==> src/rtl/sign_narrower.sv <==
// -----------------------------------------------------------------------------
// sign_narrower
//
// Narrows IN_W-bit register values to OUT_W-bit halfword results for the
// store / halfword-write path (the inverse of 16->32 sign/zero extension).
// Each accepted word is range-checked in signed or unsigned mode; the
// overflow flag travels with the narrowed word through a 2-entry skid buffer.
// A sticky overflow flag and a saturating overflow counter summarise all
// accepted overflowing words.
//
// Build option:
//   SIGN_NARROWER_SAT_EN  defined     -> overflowing words saturate
//                                        (signed: 0x8000 / 0x7FFF,
//                                         unsigned: all ones)
//                         not defined -> overflowing words wrap (truncate)
//
// Ports:
//   clk         in   1      rising-edge clock
//   rst_n       in   1      synchronous active-low reset
//   in_valid    in   1      producer has a word on a
//   in_ready    out  1      block can accept (registered)
//   a           in   IN_W   value to narrow
//   in_signed   in   1      1: signed range check, 0: unsigned
//   out_valid   out  1      b/ovf hold a result
//   out_ready   in   1      consumer takes the result
//   b           out  OUT_W  narrowed value
//   ovf         out  1      overflow flag belonging to b
//   ovf_sticky  out  1      set by any accepted overflowing word
//   ovf_count   out  CNT_W  accepted overflowing words, saturating
//   clr         in   1      synchronous clear of ovf_sticky / ovf_count
// -----------------------------------------------------------------------------
module sign_narrower #(
    parameter int IN_W  = 32,
    parameter int OUT_W = 16,
    parameter int CNT_W = 16
) (
    input  logic             clk,
    input  logic             rst_n,
    input  logic             in_valid,
    output logic             in_ready,
    input  logic [IN_W-1:0]  a,
    input  logic             in_signed,
    output logic             out_valid,
    input  logic             out_ready,
    output logic [OUT_W-1:0] b,
    output logic             ovf,
    output logic             ovf_sticky,
    output logic [CNT_W-1:0] ovf_count,
    input  logic             clr
);

    // Occupancy of the skid buffer.
    typedef enum logic [1:0] {
        S_EMPTY = 2'd0,
        S_ONE   = 2'd1,
        S_TWO   = 2'd2
    } state_t;

    state_t r_state;
    state_t w_state_nxt;

    // Head entry drives the outputs directly; tail entry holds the second word.
    logic             r_in_ready;
    logic             r_out_valid;
    logic [OUT_W-1:0] r_head_b;
    logic             r_head_ovf;
    logic [OUT_W-1:0] r_tail_b;
    logic             r_tail_ovf;
    logic             r_sticky;
    logic [CNT_W-1:0] r_count;

    logic             w_accept;
    logic             w_deliver;
    logic             w_load_head;
    logic             w_load_tail;
    logic             w_shift;

    // -------------------------------------------------------------------------
    // Range check and narrowing of the incoming word
    // -------------------------------------------------------------------------
    // Signed fit: every bit from the MSB down to the new sign bit is a copy
    // of the sign. Unsigned fit: every bit above the result is zero.
    logic [IN_W-OUT_W:0]   w_upper_s;
    logic [IN_W-OUT_W-1:0] w_upper_u;
    logic                  w_fit_s;
    logic                  w_fit_u;
    logic                  w_ovf;
    logic [OUT_W-1:0]      w_result;

    assign w_upper_s = a[IN_W-1:OUT_W-1];
    assign w_upper_u = a[IN_W-1:OUT_W];
    assign w_fit_s   = (w_upper_s == '0) || (w_upper_s == '1);
    assign w_fit_u   = (w_upper_u == '0);
    assign w_ovf     = in_signed ? !w_fit_s : !w_fit_u;

`ifdef SIGN_NARROWER_SAT_EN
    localparam logic [OUT_W-1:0] SAT_POS = {1'b0, {(OUT_W-1){1'b1}}};
    localparam logic [OUT_W-1:0] SAT_NEG = {1'b1, {(OUT_W-1){1'b0}}};

    always_comb begin
        w_result = a[OUT_W-1:0];
        if (w_ovf) begin
            if (in_signed) begin
                // The sign of the full-width value picks the clamp direction.
                w_result = a[IN_W-1] ? SAT_NEG : SAT_POS;
            end else begin
                w_result = '1;
            end
        end
    end
`else
    assign w_result = a[OUT_W-1:0];
`endif

    // -------------------------------------------------------------------------
    // Handshakes
    // -------------------------------------------------------------------------
    assign w_accept  = in_valid && r_in_ready;
    assign w_deliver = r_out_valid && out_ready;

    // -------------------------------------------------------------------------
    // Occupancy FSM: next state and data-movement strobes
    // -------------------------------------------------------------------------
    // NOTE: every signal written here gets a default first so no path through
    // the case statement leaves it unassigned, which would infer a latch.
    always_comb begin
        w_state_nxt = r_state;
        w_load_head = 1'b0;
        w_load_tail = 1'b0;
        w_shift     = 1'b0;
        case (r_state)
            S_EMPTY: begin
                if (w_accept) begin
                    w_state_nxt = S_ONE;
                    w_load_head = 1'b1;
                end
            end
            S_ONE: begin
                case ({w_accept, w_deliver})
                    2'b10: begin
                        w_state_nxt = S_TWO;
                        w_load_tail = 1'b1;
                    end
                    2'b01: begin
                        w_state_nxt = S_EMPTY;
                    end
                    2'b11: begin
                        // Head leaves and the new word replaces it in place.
                        w_load_head = 1'b1;
                    end
                    default: begin
                    end
                endcase
            end
            S_TWO: begin
                // in_ready is low here, so only a deliver can happen.
                if (w_deliver) begin
                    w_state_nxt = S_ONE;
                    w_shift     = 1'b1;
                end
            end
            default: begin
                w_state_nxt = S_EMPTY;
            end
        endcase
    end

    // -------------------------------------------------------------------------
    // State register, registered handshake outputs and head entry
    // -------------------------------------------------------------------------
    // NOTE: sequential state uses non-blocking assignments so every register
    // samples the pre-edge values regardless of statement order.
    always_ff @(posedge clk) begin
        if (!rst_n) begin
            r_state     <= S_EMPTY;
            r_in_ready  <= 1'b1;
            r_out_valid <= 1'b0;
            r_head_b    <= '0;
            r_head_ovf  <= 1'b0;
        end else begin
            r_state     <= w_state_nxt;
            // Handshake flags are decoded from the next state so they leave
            // the block straight from flops.
            r_in_ready  <= (w_state_nxt != S_TWO);
            r_out_valid <= (w_state_nxt != S_EMPTY);
            if (w_load_head) begin
                r_head_b   <= w_result;
                r_head_ovf <= w_ovf;
            end else if (w_shift) begin
                r_head_b   <= r_tail_b;
                r_head_ovf <= r_tail_ovf;
            end
        end
    end

    // NOTE: the tail entry is pure storage and is never reset; it is only
    // observable after being written, because occupancy gates its use.
    always_ff @(posedge clk) begin
        if (w_load_tail) begin
            r_tail_b   <= w_result;
            r_tail_ovf <= w_ovf;
        end
    end

    // -------------------------------------------------------------------------
    // Sticky flag and saturating overflow counter
    // -------------------------------------------------------------------------
    // clr is applied first, so a clear coinciding with an overflowing accept
    // leaves the counter at one and the sticky flag set.
    logic [CNT_W-1:0] w_cnt_base;
    logic             w_sticky_base;
    logic [CNT_W-1:0] w_cnt_inc;

    assign w_cnt_base    = clr ? '0 : r_count;
    assign w_sticky_base = clr ? 1'b0 : r_sticky;
    assign w_cnt_inc     = (&w_cnt_base) ? w_cnt_base : (w_cnt_base + CNT_W'(1));

    always_ff @(posedge clk) begin
        if (!rst_n) begin
            r_sticky <= 1'b0;
            r_count  <= '0;
        end else if (w_accept && w_ovf) begin
            r_sticky <= 1'b1;
            r_count  <= w_cnt_inc;
        end else begin
            r_sticky <= w_sticky_base;
            r_count  <= w_cnt_base;
        end
    end

    // -------------------------------------------------------------------------
    // Outputs (all straight from registers)
    // -------------------------------------------------------------------------
    assign in_ready   = r_in_ready;
    assign out_valid  = r_out_valid;
    assign b          = r_head_b;
    assign ovf        = r_head_ovf;
    assign ovf_sticky = r_sticky;
    assign ovf_count  = r_count;

endmodule

==> config.mk <==
export PLATFORM = asap7
export DESIGN_NAME = sign_narrower
export DESIGN_NICKNAME = d
export VERILOG_FILES = /design/src/rtl/sign_narrower.sv
export SDC_FILE = /design/constraint.sdc
export NUM_CORES = 1
export LEC_CHECK = 0
export ABC_CLOCK_PERIOD_IN_PS = 240
export BUFFER_PORTS_ARGS = -buffer_cell BUFx2_ASAP7_75t_R
export CORE_UTILIZATION = 45
export CORNER = BC
export DETAILED_ROUTE_END_ITERATION = 7
export MAX_ROUTING_LAYER = M5
export PLACE_DENSITY = 0.72
export SLEW_MARGIN = 20
export SYNTH_ARGS = -nofsm -noshare
export SYNTH_HDL_FRONTEND = slang
export SYNTH_SLANG_ARGS = --single-unit
==> constraint.sdc <==
# times in ps, capacitances in fF
create_clock -name clk -period 240 [get_ports clk]
set_input_delay 12 -clock clk [delete_from_list [all_inputs] [get_ports clk]]
set_output_delay 12 -clock clk [all_outputs]
set_load 2 [all_outputs]
==> metrics.sh, run 1 <==
DIE_HEIGHT_UM=11.5
DPL.HPWL_UM=582
MAX-VDD-IR-DROP_V=0.00846
INSTANCES_NO_FILL=504
POST_SYNTH_INST_COUNT=343
NUMBER_OF_DISTINCT_STANDARD_CELLS_REFERENCED_BY_THE_SYNTHESIZED_NETLIST=25
TOTAL_SWITCHING_POWER_mW=0.278
CTS.SINK_COUNT=55
DRT_FIRST_ITER_VIOLATIONS=73
DETAILEDROUTE.FIRSTPASSITERATIONCOUNT=4
MAXIMUM_NUMBER_OF_PINS_ON_ONE_NET_BEFORE_GLOBAL_ROUTE_REPAIR=41
FINCLKSKEW_PS=4.32
POSTROUTEANTENNANETS=0
WORSTSETUPPATHTYPE='register to register'
AVGSYNTHCELLAREA_SQ_UM=0.119
CRITICAL_PATH_REQUIRED_PS=277
GRT_USE_TOTAL_PCT=9.85
ROUTABILITYCONGESTION=0.559
AREA_OF_THE_PLACEABLE_CORE_SQ_UM=86.8
LAYOUT_WORST_PATH_CYCLE_SHARE_PCT=96.1
NUMBER_OF_STORAGE_ELEMENTS_IN_THE_SYNTHESIS_NETLIST=55
CTS_BUFFERS=5
TIGHTESTPINTRANSITION_PS=103
STARTPOINT_TYPE='register'
PERIOD_MINUS_WS_FINAL_PS=231
ANTENNADIODECOUNT=0
IOS=74
WORST-PATH-MAX-FANOUT=6
CLK_PATH_BUF_DEPTH=2
CLOCK_POWER_SHARE_PCT=26.6
PROPORTION_OF_SYNTHESIZED_CHIP_AREA_IN_SEQUENTIAL_CELLS_PCT=39.3
GRT.OVERFLOW.TOTAL=0
TOTALWIRELENGTH_UM=803
ROWS=34
FIRST_GLOBAL_VIAS=3108
CLKLATENCYLATEPIN_PS=44
POWER_PER_CELL_AREA_nW_PER_UM2=21100
VIA_DENSITY=6.28
BUFFER_PORTS.INSERTED=73
TIMING_HOLD_VIOLATIONS_FINAL=0
FINALSETUPVIOLATIONS=0
VIAS=3163
POST_SYNTH_INSTANCE_AREA_SQ_UM=40.8
AREAGROWTHSYNTHTOFINISH_PCT=24.2
POST-SYNTH-TOP-AREA-FRACTION_PCT=39.3
GRT_SETUP_UNREPAIRED='no'
DESIGN.DIE.AREA_SQ_UM=133
CELLLEAKAGEPOWER_nW=32.9
CLOCKROOTBUFFER='BUFx2'
SLEW_VIOL_FINAL=0
TIMING.CRITICAL_PATH.TO_TYPE='register'
CTS.CLK_SLEW.WORST_PATHS_PS=39
FLOORPLAN.INITIALDENSITY_PCT=47.1
SYNTH_TOP_CELLS_BY_AREA='DFFHQNx1, OA211x2, AND2x2'
WORST_CASE_HEADROOM_TO_THE_MAX_SLEW_LIMIT_PCT=67.8
CELL_ACCOUNTING_FOR_THE_MOST_SYNTHESIZED_AREA='DFFHQNx1'
FINAL_TNS_SETUP_PS=0
POWER.SWITCHING_FRACTION_PCT=26.0
MAX_CLOCK_FREQ_MHz=4340
CLOCK_TREE_FROM_TRITONCTS='done'
POWER_FRAC_SEQ_PCT=47.2
POST-CTS-SETUP-BUFFER-COUNT=0
NETS=473
FIN_UTIL_PCT=58.5
SYNTH_NETS=381
COMB_PWR_SHARE_PCT=26.2
FIN_TOTAL_PWR_mW=1.07
TIMING.CRITICAL_PATH.ARRIVAL_PS=267
RUN_STATUS='finished, final reports clean'
NUMBER_OF_H_TREE_LEVELS=2
FILL_CELLS=475
POST_DETAILED_ROUTE_WIRELENGTH_PER_CELL_UM=1.59
TIMING.MAX_CAP.VIOLATIONS=0
MIN_PATH_TYPE='input port to register'
POWER.INTERNAL_mW=0.790
PLACED_CELLS=479
FIRST_PASS_GRT_WIRE_LENGTH_UM=1370
DIEWIDTH_UM=11.5
LAYOUT-DRIVE-GT1-SHARE_PCT=49.5
SYNTH.YOSYS.WARNINGS=1
DRC_VIOLATIONS_LEFT=0
==> per-stage QoR <==
| stage | hold WS (ps) | instance area (sq um) | setup WS [ps] |
|---|---|---|---|
| final | 1.60 | 50.7 | 9.44 |
| after CTS | 1.14 | 50.7 | 10.9 |
| after detailed placement | 40.3 | 48.0 | 10.4 |
| after global placement | 40.0 | 48.0 | 11.8 |
| after floorplan | 16.4 | 40.9 | -8.36 |
| after global routing | 0.239 | 50.7 | 3.09 |
==> critical path: stages, from the launching register on <==
cell and delay (ps):
DFFHQNx1 44, OR4x1 30, OR4x2 33, OR5x1 45, OR4x1 37, OAI22x1 12
AND3x2 21
==> cell type report <==
type,instances,area [sq um],share of cell area (%)
clock buffer,8,1.47,2.90
inverter,63,2.76,5.43
multi-input combinational,206,20.6,40.7
sequential,55,16.0,31.6
tap,68,1.98,3.91
timing repair buffer,104,7.84,15.5
==> sequential cells by signal, indices dropped and copies added (netlist names) <==
signal,cells
r_state,2
ovf,1
ovf_sticky,1
r_tail_ovf,1
r_tail_b,16
ovf_count,16
out_valid,1
b,16
in_ready,1
==> cell usage after synthesis <==
master     n
BUFx6f     1
OA211x2   29
OR2x2     10
OR5x1      4
NAND2x1   22
NOR2x1    11
AND3x1     4
OR3x1      5
AOI211x1   1
AND2x2    34
OR4x2      1
OR4x1      9
AO32x1     3
AND4x1     5
OAI21x1    2
AO21x1    27
XNOR2x2    3
BUFx2     18
DFFHQNx1  55
INVx1     63
OAI22x1    5
AND3x2     1
NOR3x1     2
AND5x1     3
OA21x2    25
==> logic make-up after synthesis <==
family / Yosys count / synth area share, %
simple gates: 111 / 25.3
compound gates: 92 / 24.0
xor+xnor: 3 / 1.18
buf+inv: 82 / 10.3
flops: 55 / 39.3
==> power groups by stage <==
| stage | clock (mW) | sequential, mW | combinational [mW] |
|---|---|---|---|
| floorplan | 0 | 0.516 | 0.219 |
| global placement | 0 | 0.517 | 0.271 |
| detailed placement | 0 | 0.518 | 0.273 |
| CTS | 0.286 | 0.504 | 0.281 |
| global route | 0.295 | 0.508 | 0.295 |
| finish | 0.284 | 0.504 | 0.280 |
==> what timing repair did <==
action,CTS,global route
endpoints found under the hold margin,34,0
resized for setup,0,0
hold buffers,17,0
==> layout by cell type, fill, tap and decap left out, types with 2 or more instances in the layout <==
cell       n
AND2x2    34
AND3x1     4
AND4x1     5
AND5x1     3
AO21x1    27
AO32x1     3
BUFx2     95
BUFx24     2
BUFx3     13
DFFHQNx1  55
INVx1     63
NAND2x1   22
NOR2x1    10
NOR3x1     2
OA211x2   29
OA21x2    25
OAI21x1    2
OAI22x1    5
OR2x2     10
OR3x1      5
OR4x1      9
OR5x1      4
XNOR2x2    3
==> final timing paths <==
path                                         startpoint  cells past startpoint                       end  slack [ps]
worst max-delay path            ovf_count[2]$_SDFF_PN0_                      6  ovf_count[14]$_SDFF_PN0_           9
worst min-delay path                               a[8]                      4     r_tail_b[8]$_DFFE_PP_           2
worst max register to register  ovf_count[2]$_SDFF_PN0_                      6  ovf_count[14]$_SDFF_PN0_           9
worst min register to register    r_tail_b[7]$_DFFE_PP_                      2     r_tail_b[7]$_DFFE_PP_          46
==> metal layers <==
| metal | vias to the layer above | track usage (%) | wire length, um |
|---|---|---|---|
| M7 | - | - | 0 |
| M6 | 0 | - | 0 |
| M5 | 0 | 1.82 | 23 |
| M4 | 34 | 2.12 | 61 |
| M3 | 166 | 15.0 | 378 |
| M2 | 1637 | 17.8 | 340 |
| M1 | 1326 | - | - |
No activity file was read; power rests on OpenSTA's default activity.
==> run 2: changes to the inputs <==
--- a/config.mk
+++ b/config.mk
@@ -5,13 +5,15 @@
 export SDC_FILE = /design/constraint.sdc
 export NUM_CORES = 1
 export LEC_CHECK = 0
+export ABC_AREA = 1
 export ABC_CLOCK_PERIOD_IN_PS = 240
 export BUFFER_PORTS_ARGS = -buffer_cell BUFx2_ASAP7_75t_R
+export CAP_MARGIN = 10
 export CORE_UTILIZATION = 45
 export CORNER = BC
 export DETAILED_ROUTE_END_ITERATION = 7
 export MAX_ROUTING_LAYER = M5
-export PLACE_DENSITY = 0.72
+export PLACE_DENSITY = 0.71
 export SLEW_MARGIN = 20
 export SYNTH_ARGS = -nofsm -noshare
 export SYNTH_HDL_FRONTEND = slang
==> run 2 against run 1 <==
  * Final area is 15% higher
  * Sequential power is 1% higher
  * Global-route usage increased by 0.20 points
  * Power decreased by 5.3%
  * Clock power fell by 25%
  * Fmax up 8.7%
  * Combinational power rose by 4%
  * Critical path depth is 3 higher
  * Area after synthesis up 18%
  * Largest cell class unchanged
  * Highest routed layer unchanged
==> metrics.sh, run 2 <==
RUN_STATUS='finished, final reports clean'
TIMING.CRITICAL_PATH.TO_TYPE='register'
TIGHTESTPINTRANSITION_PS=96.9  # -6.06 ps
WORSTSETUPPATHTYPE='register to register'
WORST_PATH_LARGEST_CELL_DELAY_PS=46  # about the same
MAX-VDD-IR-DROP_V=0.00808  # -4.4%
LAYOUT-DRIVE-GT1-SHARE_PCT=37.5  # -12 points
POWER_FRAC_SEQ_PCT=50.4  # +3.2 points
SYNTH_COMMONEST_CELLS='NOR2x1, INVx1, DFFHQNx1, NAND2x1, AND2x2'
POST_SYNTH_INSTANCE_AREA_SQ_UM=48.0  # +18%
GLOBAL_ROUTE.USAGE.M4_PCT=2.75  # +0.63 points
GRT.OVERFLOW.TOTAL=0  # unchanged
POWER.INTERNAL_mW=0.706  # -11%
VIA_DENSITY=5.83  # -7.1%
PROPORTION_OF_SYNTHESIZED_CHIP_AREA_IN_SEQUENTIAL_CELLS_PCT=33.4  # -5.9 points
DRC_VIOLATIONS_LEFT=0  # unchanged
SYNTHFLOPTYPE='DFFHQNx1'
ROWS=37  # +8.8%
SYNTH_TOP_CELLS_BY_AREA='DFFHQNx1, NOR2x1, NAND2x1'
POST-SYNTH-TOP-AREA-FRACTION_PCT=33.4  # -5.9 points
TIMING.MAX_CAP.VIOLATIONS=0  # unchanged
GLOBALROUTEM2UTIL_PCT=16.5  # -1.3 points
SLEW_VIOL_FINAL=0  # unchanged
ASYNCSETRESETFLOPFRACSYNTH_PCT=0  # unchanged
POSTROUTEANTENNANETS=0  # unchanged
POWER.SWITCHING_FRACTION_PCT=30.2  # +4.2 points
POST-CTS-SETUP-BUFFER-COUNT=0  # unchanged
CTS.SINK_COUNT=55  # unchanged
MAXIMUM_NUMBER_OF_PINS_ON_ONE_NET_BEFORE_GLOBAL_ROUTE_REPAIR=27  # -34%
GR-MAX-USAGE-LAYER='M2'
CTS_BUFFERS=5  # unchanged
TOTALWIRELENGTH_UM=914  # +14%
CLK_PATH_BUF_DEPTH=2  # unchanged
MAX_CLOCK_FREQ_MHz=4710  # +8.7%
CTS.CLK_SLEW.WORST_PATHS_PS=38  # about the same
POST_DETAILED_ROUTE_WIRELENGTH_PER_CELL_UM=1.53  # -3.9%
IOS=74  # unchanged
TOTAL_SWITCHING_POWER_mW=0.306  # +9.8%
CLKLATENCYLATEPIN_PS=46  # +2 ps
DIE_HEIGHT_UM=12.3  # +7.0%
AVGSYNTHCELLAREA_SQ_UM=0.116  # -2.8%
FINALSETUPVIOLATIONS=0  # unchanged
PERIOD_MINUS_WS_FINAL_PS=212  # -18.4 ps
SYNTH_MOST_COMMON_CELL='NOR2x1'
DRT_FIRST_ITER_VIOLATIONS=69  # -5.5%
FINAL_COMMON_CELL='BUFx2'
VIAS=3479  # +10%
STARTPOINT_TYPE='register'
SYNTH.YOSYS.WARNINGS=1  # unchanged
CELLLEAKAGEPOWER_nW=34.8  # +5.8%
CRITICAL_PATH_REQUIRED_PS=282  # +5 ps
CLOCKROOTBUFFER='BUFx2'
CELL_ACCOUNTING_FOR_THE_MOST_SYNTHESIZED_AREA='DFFHQNx1'
AREA_OF_THE_PLACEABLE_CORE_SQ_UM=102  # +18%
POST_SYNTH_INST_COUNT=415  # +21%
DPL.HPWL_UM=673  # +16%
TIMING_HOLD_VIOLATIONS_FINAL=0  # unchanged
CRITICAL-PATH-SLOWEST-CELL='DFFHQNx1'
FILL_CELLS=600  # +26%
MULTIINPUTGATEAREA_SQ_UM=27.1  # +31%
BUFFER_PORTS.INSERTED=73  # unchanged
CLOCK_TREE_FROM_TRITONCTS='done'
ANTENNADIODECOUNT=0  # unchanged
TIMING.CRITICAL_PATH.ARRIVAL_PS=254  # -13 ps
GRT_USE_TOTAL_PCT=10.0  # +0.20 points
CRITPATHMOSTFREQUENTCELL='NAND2x2'
NETS=560  # +18%
FLOORPLAN.INITIALDENSITY_PCT=46.8  # -0.23 points
CP_CELL_SEQUENCE='NOR2x1, NAND2x2, NOR2x2, NAND2x2, NOR2x2, NAND2x2, OAI21x1, NAND2x1, AOI21x1'
GRT_SETUP_UNREPAIRED='no'
FINCLKSKEW_PS=5.76  # +1.44 ps
FIN_UTIL_PCT=56.8  # -1.7 points
NUMBER_OF_H_TREE_LEVELS=2  # unchanged
WORST-PATH-MAX-FANOUT=14  # +8
DIEWIDTH_UM=12.3  # +7.0%
WORST_CASE_HEADROOM_TO_THE_MAX_SLEW_LIMIT_PCT=69.7  # +1.9 points
FIRST_PASS_GRT_WIRE_LENGTH_UM=1530  # +12%
POWER_PER_CELL_AREA_nW_PER_UM2=17400  # -17%
AREA_OCCUPIED_BY_REGISTERS_SQ_UM=16.0  # unchanged
COMB_PWR_SHARE_PCT=28.7  # +2.5 points
LAYOUT_COMMON_CELLS='BUFx2, NOR2x1, INVx1, DFFHQNx1, NAND2x1'
DESIGN.DIE.AREA_SQ_UM=152  # +14%
AREAGROWTHSYNTHTOFINISH_PCT=21.3
LAYOUT_WORST_PATH_CYCLE_SHARE_PCT=88.4  # -7.7 points
FINAL.SETUP.WORST_SLACK_PS=27.8  # +18.4 ps
DETAILEDROUTE.FIRSTPASSITERATIONCOUNT=4  # unchanged
CLOCK_POWER_SHARE_PCT=21.0  # -5.6 points
MIN_PATH_TYPE='input port to register'
NUMBER_OF_DISTINCT_STANDARD_CELLS_REFERENCED_BY_THE_SYNTHESIZED_NETLIST=23  # -8.0%
PRE_CTS_WS_PS=22.3  # +11.9 ps
FIRST_GLOBAL_VIAS=3640  # +17%
ROUTABILITYCONGESTION=0.581  # +4.0%
SYNTH_NETS=453  # +19%
NUMBER_OF_STORAGE_ELEMENTS_IN_THE_SYNTHESIS_NETLIST=55  # unchanged
USE_M3_PCT=15.7  # +0.68 points
FINAL_TNS_SETUP_PS=0  # unchanged
-- run 2: cell types whose count changed after synthesis, sizes merged, moves of 14 or more --
cell | previous run | this run
OAI21 | 2 | 19
AO32 | 3 | 17
NOR2 | 11 | 78
AOI21 | 0 | 18
NAND2 | 22 | 55
OA211 | 29 | 0
-- run 2: worst paths after layout --
path / cells past startpoint / from / slack (ps) / to
worst max-delay path: 9 / ovf_count[2]$_SDFF_PN0_ / 28 / ovf_count[10]$_SDFF_PN0_
worst min-delay path: 4 / a[12] / 3 / r_tail_b[12]$_DFFE_PP_
worst max register to register: 9 / ovf_count[2]$_SDFF_PN0_ / 28 / ovf_count[10]$_SDFF_PN0_
worst min register to register: 2 / ovf$_SDFFE_PN0P_ / 48 / ovf$_SDFFE_PN0P_
-- run 2: layout make-up --
type	count	area share (%)
Clock buffer	7	1.50
Timing Repair Buffer	118	15.1
Sequential cell	55	27.6
Multi-Input combinational cell	272	46.6
Tap cell	74	3.71
Clock inverter	1	0.200
Inverter	70	5.36
-- run 2: power by group through the flow --
stage	clock network (mW)	logic (mW)	registers [mW]
floorplan	0	0.225	0.519
global placement	0	0.273	0.522
detailed placement	0	0.277	0.523
CTS	0.216	0.290	0.510
global route	0.224	0.308	0.515
finish	0.212	0.290	0.510
-- run 2: logic make-up after synthesis --
| group | after synthesis | synth area share (%) |
|---|---|---|
| compound gates | 97 | 21.5 |
| xor+xnor | 3 | 1.00 |
| buf+inv | 88 | 10.1 |
| flops | 55 | 33.4 |
| simple gates | 172 | 34.0 |
-- run 2: worst max-delay path, delay by kind of cell, from the launching register on --
kind	cells	cell delay [ps]
AOI/OAI and AO/OA	2	24
and+or+nand+nor	7	137
DFF	1	46
-- run 2: metal layers --
layer	routed length, um	share of wire (%)
M2	360	39
M3	432	47
M4	81	8.9
M5	40	4.4
M6	0	0
M7	0	0
-- run 2: timing repair --
item                                    4_1_cts  5_1_grt
endpoints found under the hold margin        33        3
resized for setup                             0        0
endpoints found under the setup margin        0        0
hold buffers                                 33        3
-- run 2: per-stage QoR --
step	total power, mW	std cells	area [sq um]	hold WS [ps]
6_report	1.01	597	58.2	3.05
5_1_grt	1.05	597	58.2	0.0357
4_1_cts	1.02	594	58.0	1.01
3_5_place_dp	0.800	553	54.6	28.9
3_3_place_gp	0.795	553	54.6	28.7
2_1_floorplan	0.744	415	48.0	15.6
==> run 3: changes to the inputs <==
--- a/config.mk
+++ b/config.mk
@@ -9,11 +9,11 @@
 export ABC_CLOCK_PERIOD_IN_PS = 240
 export BUFFER_PORTS_ARGS = -buffer_cell BUFx2_ASAP7_75t_R
 export CAP_MARGIN = 10
-export CORE_UTILIZATION = 45
+export CORE_UTILIZATION = 51
 export CORNER = BC
 export DETAILED_ROUTE_END_ITERATION = 7
 export MAX_ROUTING_LAYER = M5
-export PLACE_DENSITY = 0.71
+export PLACE_DENSITY = 0.79
 export SLEW_MARGIN = 20
 export SYNTH_ARGS = -nofsm -noshare
 export SYNTH_HDL_FRONTEND = slang
==> run 3 against run 2 <==
  * Critical path depth is the same
  * Final cell count shrank 1.2%
  * Fmax shrank 0.59%
  * Combinational power is essentially flat
  * Hold slack lost 0.80 ps
  * Die area shrank 9.9%
  * First-iteration DRC count shrank 1.4%
  * Via count grew 0.63%
  * Highest routed layer unchanged
  * Non-clock buffer count shrank 3
  * Utilization grew 6.2 points
  * Sequential share of layout area grew 0.34 points
  * Sequential power is essentially flat
==> metrics.sh, run 3 (synthesized netlist as in run 2, its figures left out) <==
RUN_STATUS='finished, final reports clean'
POSTCTSRESIZEDCELLS=0  # unchanged
MAXIMUM_NUMBER_OF_PINS_ON_ONE_NET_BEFORE_GLOBAL_ROUTE_REPAIR=28  # +3.7%
DETAILEDROUTE.FIRSTPASSITERATIONCOUNT=3  # -1
PERIOD_MINUS_WS_FINAL_PS=213  # +1.25 ps
TIMING.CRITICAL_PATH.ARRIVAL_PS=256  # +2 ps
CLOCKROOTBUFFER='BUFx2'
ANTENNADIODECOUNT=0  # unchanged
AREAGROWTHSYNTHTOFINISH_PCT=19.8
WORST_R2R_STARTPOINT='ovf_count[2]$_SDFF_PN0_'
MAX_CLOCK_FREQ_MHz=4690  # -0.59%
CTS.HOLD.BUFFERS_ADDED=33  # unchanged
DIEWIDTH_UM=11.7  # -5.1%
FIRST_PASS_GRT_WIRE_LENGTH_UM=1470  # -3.6%
SLEW_VIOL_FINAL=0  # unchanged
POSTROUTEANTENNANETS=0  # unchanged
FINAL_TNS_SETUP_PS=0  # unchanged
TIMING.CRITICAL_PATH.TO_TYPE='register'
CTS_BUFFERS=5  # unchanged
NETS=557  # -0.54%
IOS=74  # unchanged
MIN_FROM='a[3]'
CLKLATENCYLATEPIN_PS=45  # about the same
VIA_DENSITY=5.93  # +1.8%
TIMING_HOLD_VIOLATIONS_FINAL=0  # unchanged
FIN_UTIL_PCT=63.0  # +6.2 points
CLK_PATH_BUF_DEPTH=2  # unchanged
CTS.SINK_COUNT=55  # unchanged
BUFFER_PORTS.INSERTED=73  # unchanged
POST-CTS-SETUP-BUFFER-COUNT=0  # unchanged
CTS.CLK_SLEW.WORST_PATHS_PS=39  # +2 ps
ROUTABILITYCONGESTION=0.586  # +0.79%
FINAL_COMMON_CELL='BUFx2'
CRITICAL_PATH.STARTPOINT='ovf_count[2]$_SDFF_PN0_'
NUMBER_OF_H_TREE_LEVELS=2  # unchanged
LAYOUT_COMMON_CELLS='BUFx2, NOR2x1, INVx1, DFFHQNx1, NAND2x1'
CELLLEAKAGEPOWER_nW=34.2  # -1.6%
TOTALWIRELENGTH_UM=873  # -4.5%
GRT_SETUP_UNREPAIRED='no'
GRT_USE_TOTAL_PCT=10.5  # +0.40 points
FLOORPLAN.INITIALDENSITY_PCT=52.5  # +5.7 points
ROWS=35  # -5.4%
AREA_OF_THE_PLACEABLE_CORE_SQ_UM=91.3  # -11%
VIAS=3501  # +0.63%
CLOCK_TREE_FROM_TRITONCTS='done'
WORSTSETUPPATHTYPE='register to register'
FINALSETUPVIOLATIONS=0  # unchanged
POWER_PER_CELL_AREA_nW_PER_UM2=16700  # -4.2%
WORST-PATH-MAX-FANOUT=14  # unchanged
LAYOUT_WORST_PATH_CYCLE_SHARE_PCT=88.9  # +0.52 points
MAX-VDD-IR-DROP_V=0.00665  # -18%
TIGHTESTPINTRANSITION_PS=94.7  # -2.22 ps
POST_DETAILED_ROUTE_WIRELENGTH_PER_CELL_UM=1.48  # -3.4%
WORST_CASE_HEADROOM_TO_THE_MAX_SLEW_LIMIT_PCT=70.4  # +0.69 points
STARTPOINT_TYPE='register'
GRT.OVERFLOW.TOTAL=0  # unchanged
DESIGN.DIE.AREA_SQ_UM=137  # -9.9%
DPL.HPWL_UM=647  # -3.8%
CRITICAL_PATH_REQUIRED_PS=282  # about the same
FIRST_GLOBAL_VIAS=3564  # -2.1%
DRC_VIOLATIONS_LEFT=0  # unchanged
LAYOUT-DRIVE-GT1-SHARE_PCT=37.1  # -0.36 points
FINCLKSKEW_PS=5.10  # -0.662 ps
DRT_FIRST_ITER_VIOLATIONS=68  # -1.4%
MIN_PATH_TYPE='input port to register'
DIE_HEIGHT_UM=11.7  # -5.1%
TIMING.MAX_CAP.VIOLATIONS=0  # unchanged
## run 3: changes by cell type in the layout (fill, tap and decap cells not counted), sizes merged
cell  change
INV       +1
BUF       -4
## run 3: routing by layer
| metal | up-vias | wire (um) | global-route usage [%] | share of wire, % |
|---|---|---|---|---|
| M4 | 36 | 71 | 2.91 | 8.1 |
| M6 | 0 | 0 | - | 0 |
| M7 | - | 0 | - | 0 |
| M1 | 1505 | - | - | - |
| M3 | 151 | 408 | 16.3 | 47 |
| M5 | 0 | 33 | 2.22 | 3.8 |
| M2 | 1809 | 360 | 17.6 | 41 |
## run 3: stage by stage
stage	cell area, sq um	worst slack (ps)	hold slack [ps]	power [mW]	cells
6_report	57.5	26.6	2.25	0.958	590
5_1_grt	57.5	15.4	0.00808	0.992	590
4_1_cts	57.4	27.2	1.38	0.962	589
3_3_place_gp	54.4	26.5	28.7	0.794	548
2_1_floorplan	48.0	43.2	15.6	0.744	415
3_5_place_dp	54.4	23.2	29.0	0.799	548
## run 3: worst paths after layout
kind	cells after the start	slack, ps	end
setup / recovery	9	27	ovf_count[11]$_SDFF_PN0_
hold / removal	4	2	r_tail_b[3]$_DFFE_PP_
hold reg to reg	2	47	ovf$_SDFFE_PN0P_
setup reg to reg	9	27	ovf_count[11]$_SDFF_PN0_
## run 3: layout make-up
class                           count  area, sq um
Timing Repair Buffer              115         8.56
Multi-Input combinational cell    272         27.1
Tap cell                           70         2.04
Clock inverter                      2        0.204
Fill cell                         538         33.8
Sequential cell                    55         16.0
Inverter                           70         3.12
Clock buffer                        6        0.437
## run 3: worst max-delay path: stages, from the launching register on
cell	delay, ps
DFFHQNx1	46
NOR2x1	23
NAND2x2	22
NOR2x2	16
NAND2x2	14
NOR2x2	14
NAND2x2	35
OAI21x1	17
NAND2x1	14
AOI21x1	8
## run 3: report_power, final
group / internal, mW / leakage, nW / switching, mW / total, mW
Clock: 0.0422 / 0.424 / 0.118 / 0.160
Sequential: 0.464 / 8.79 / 0.0457 / 0.510
Combinational: 0.147 / 25.0 / 0.141 / 0.288
Total: 0.653 / 34.2 / 0.304 / 0.958
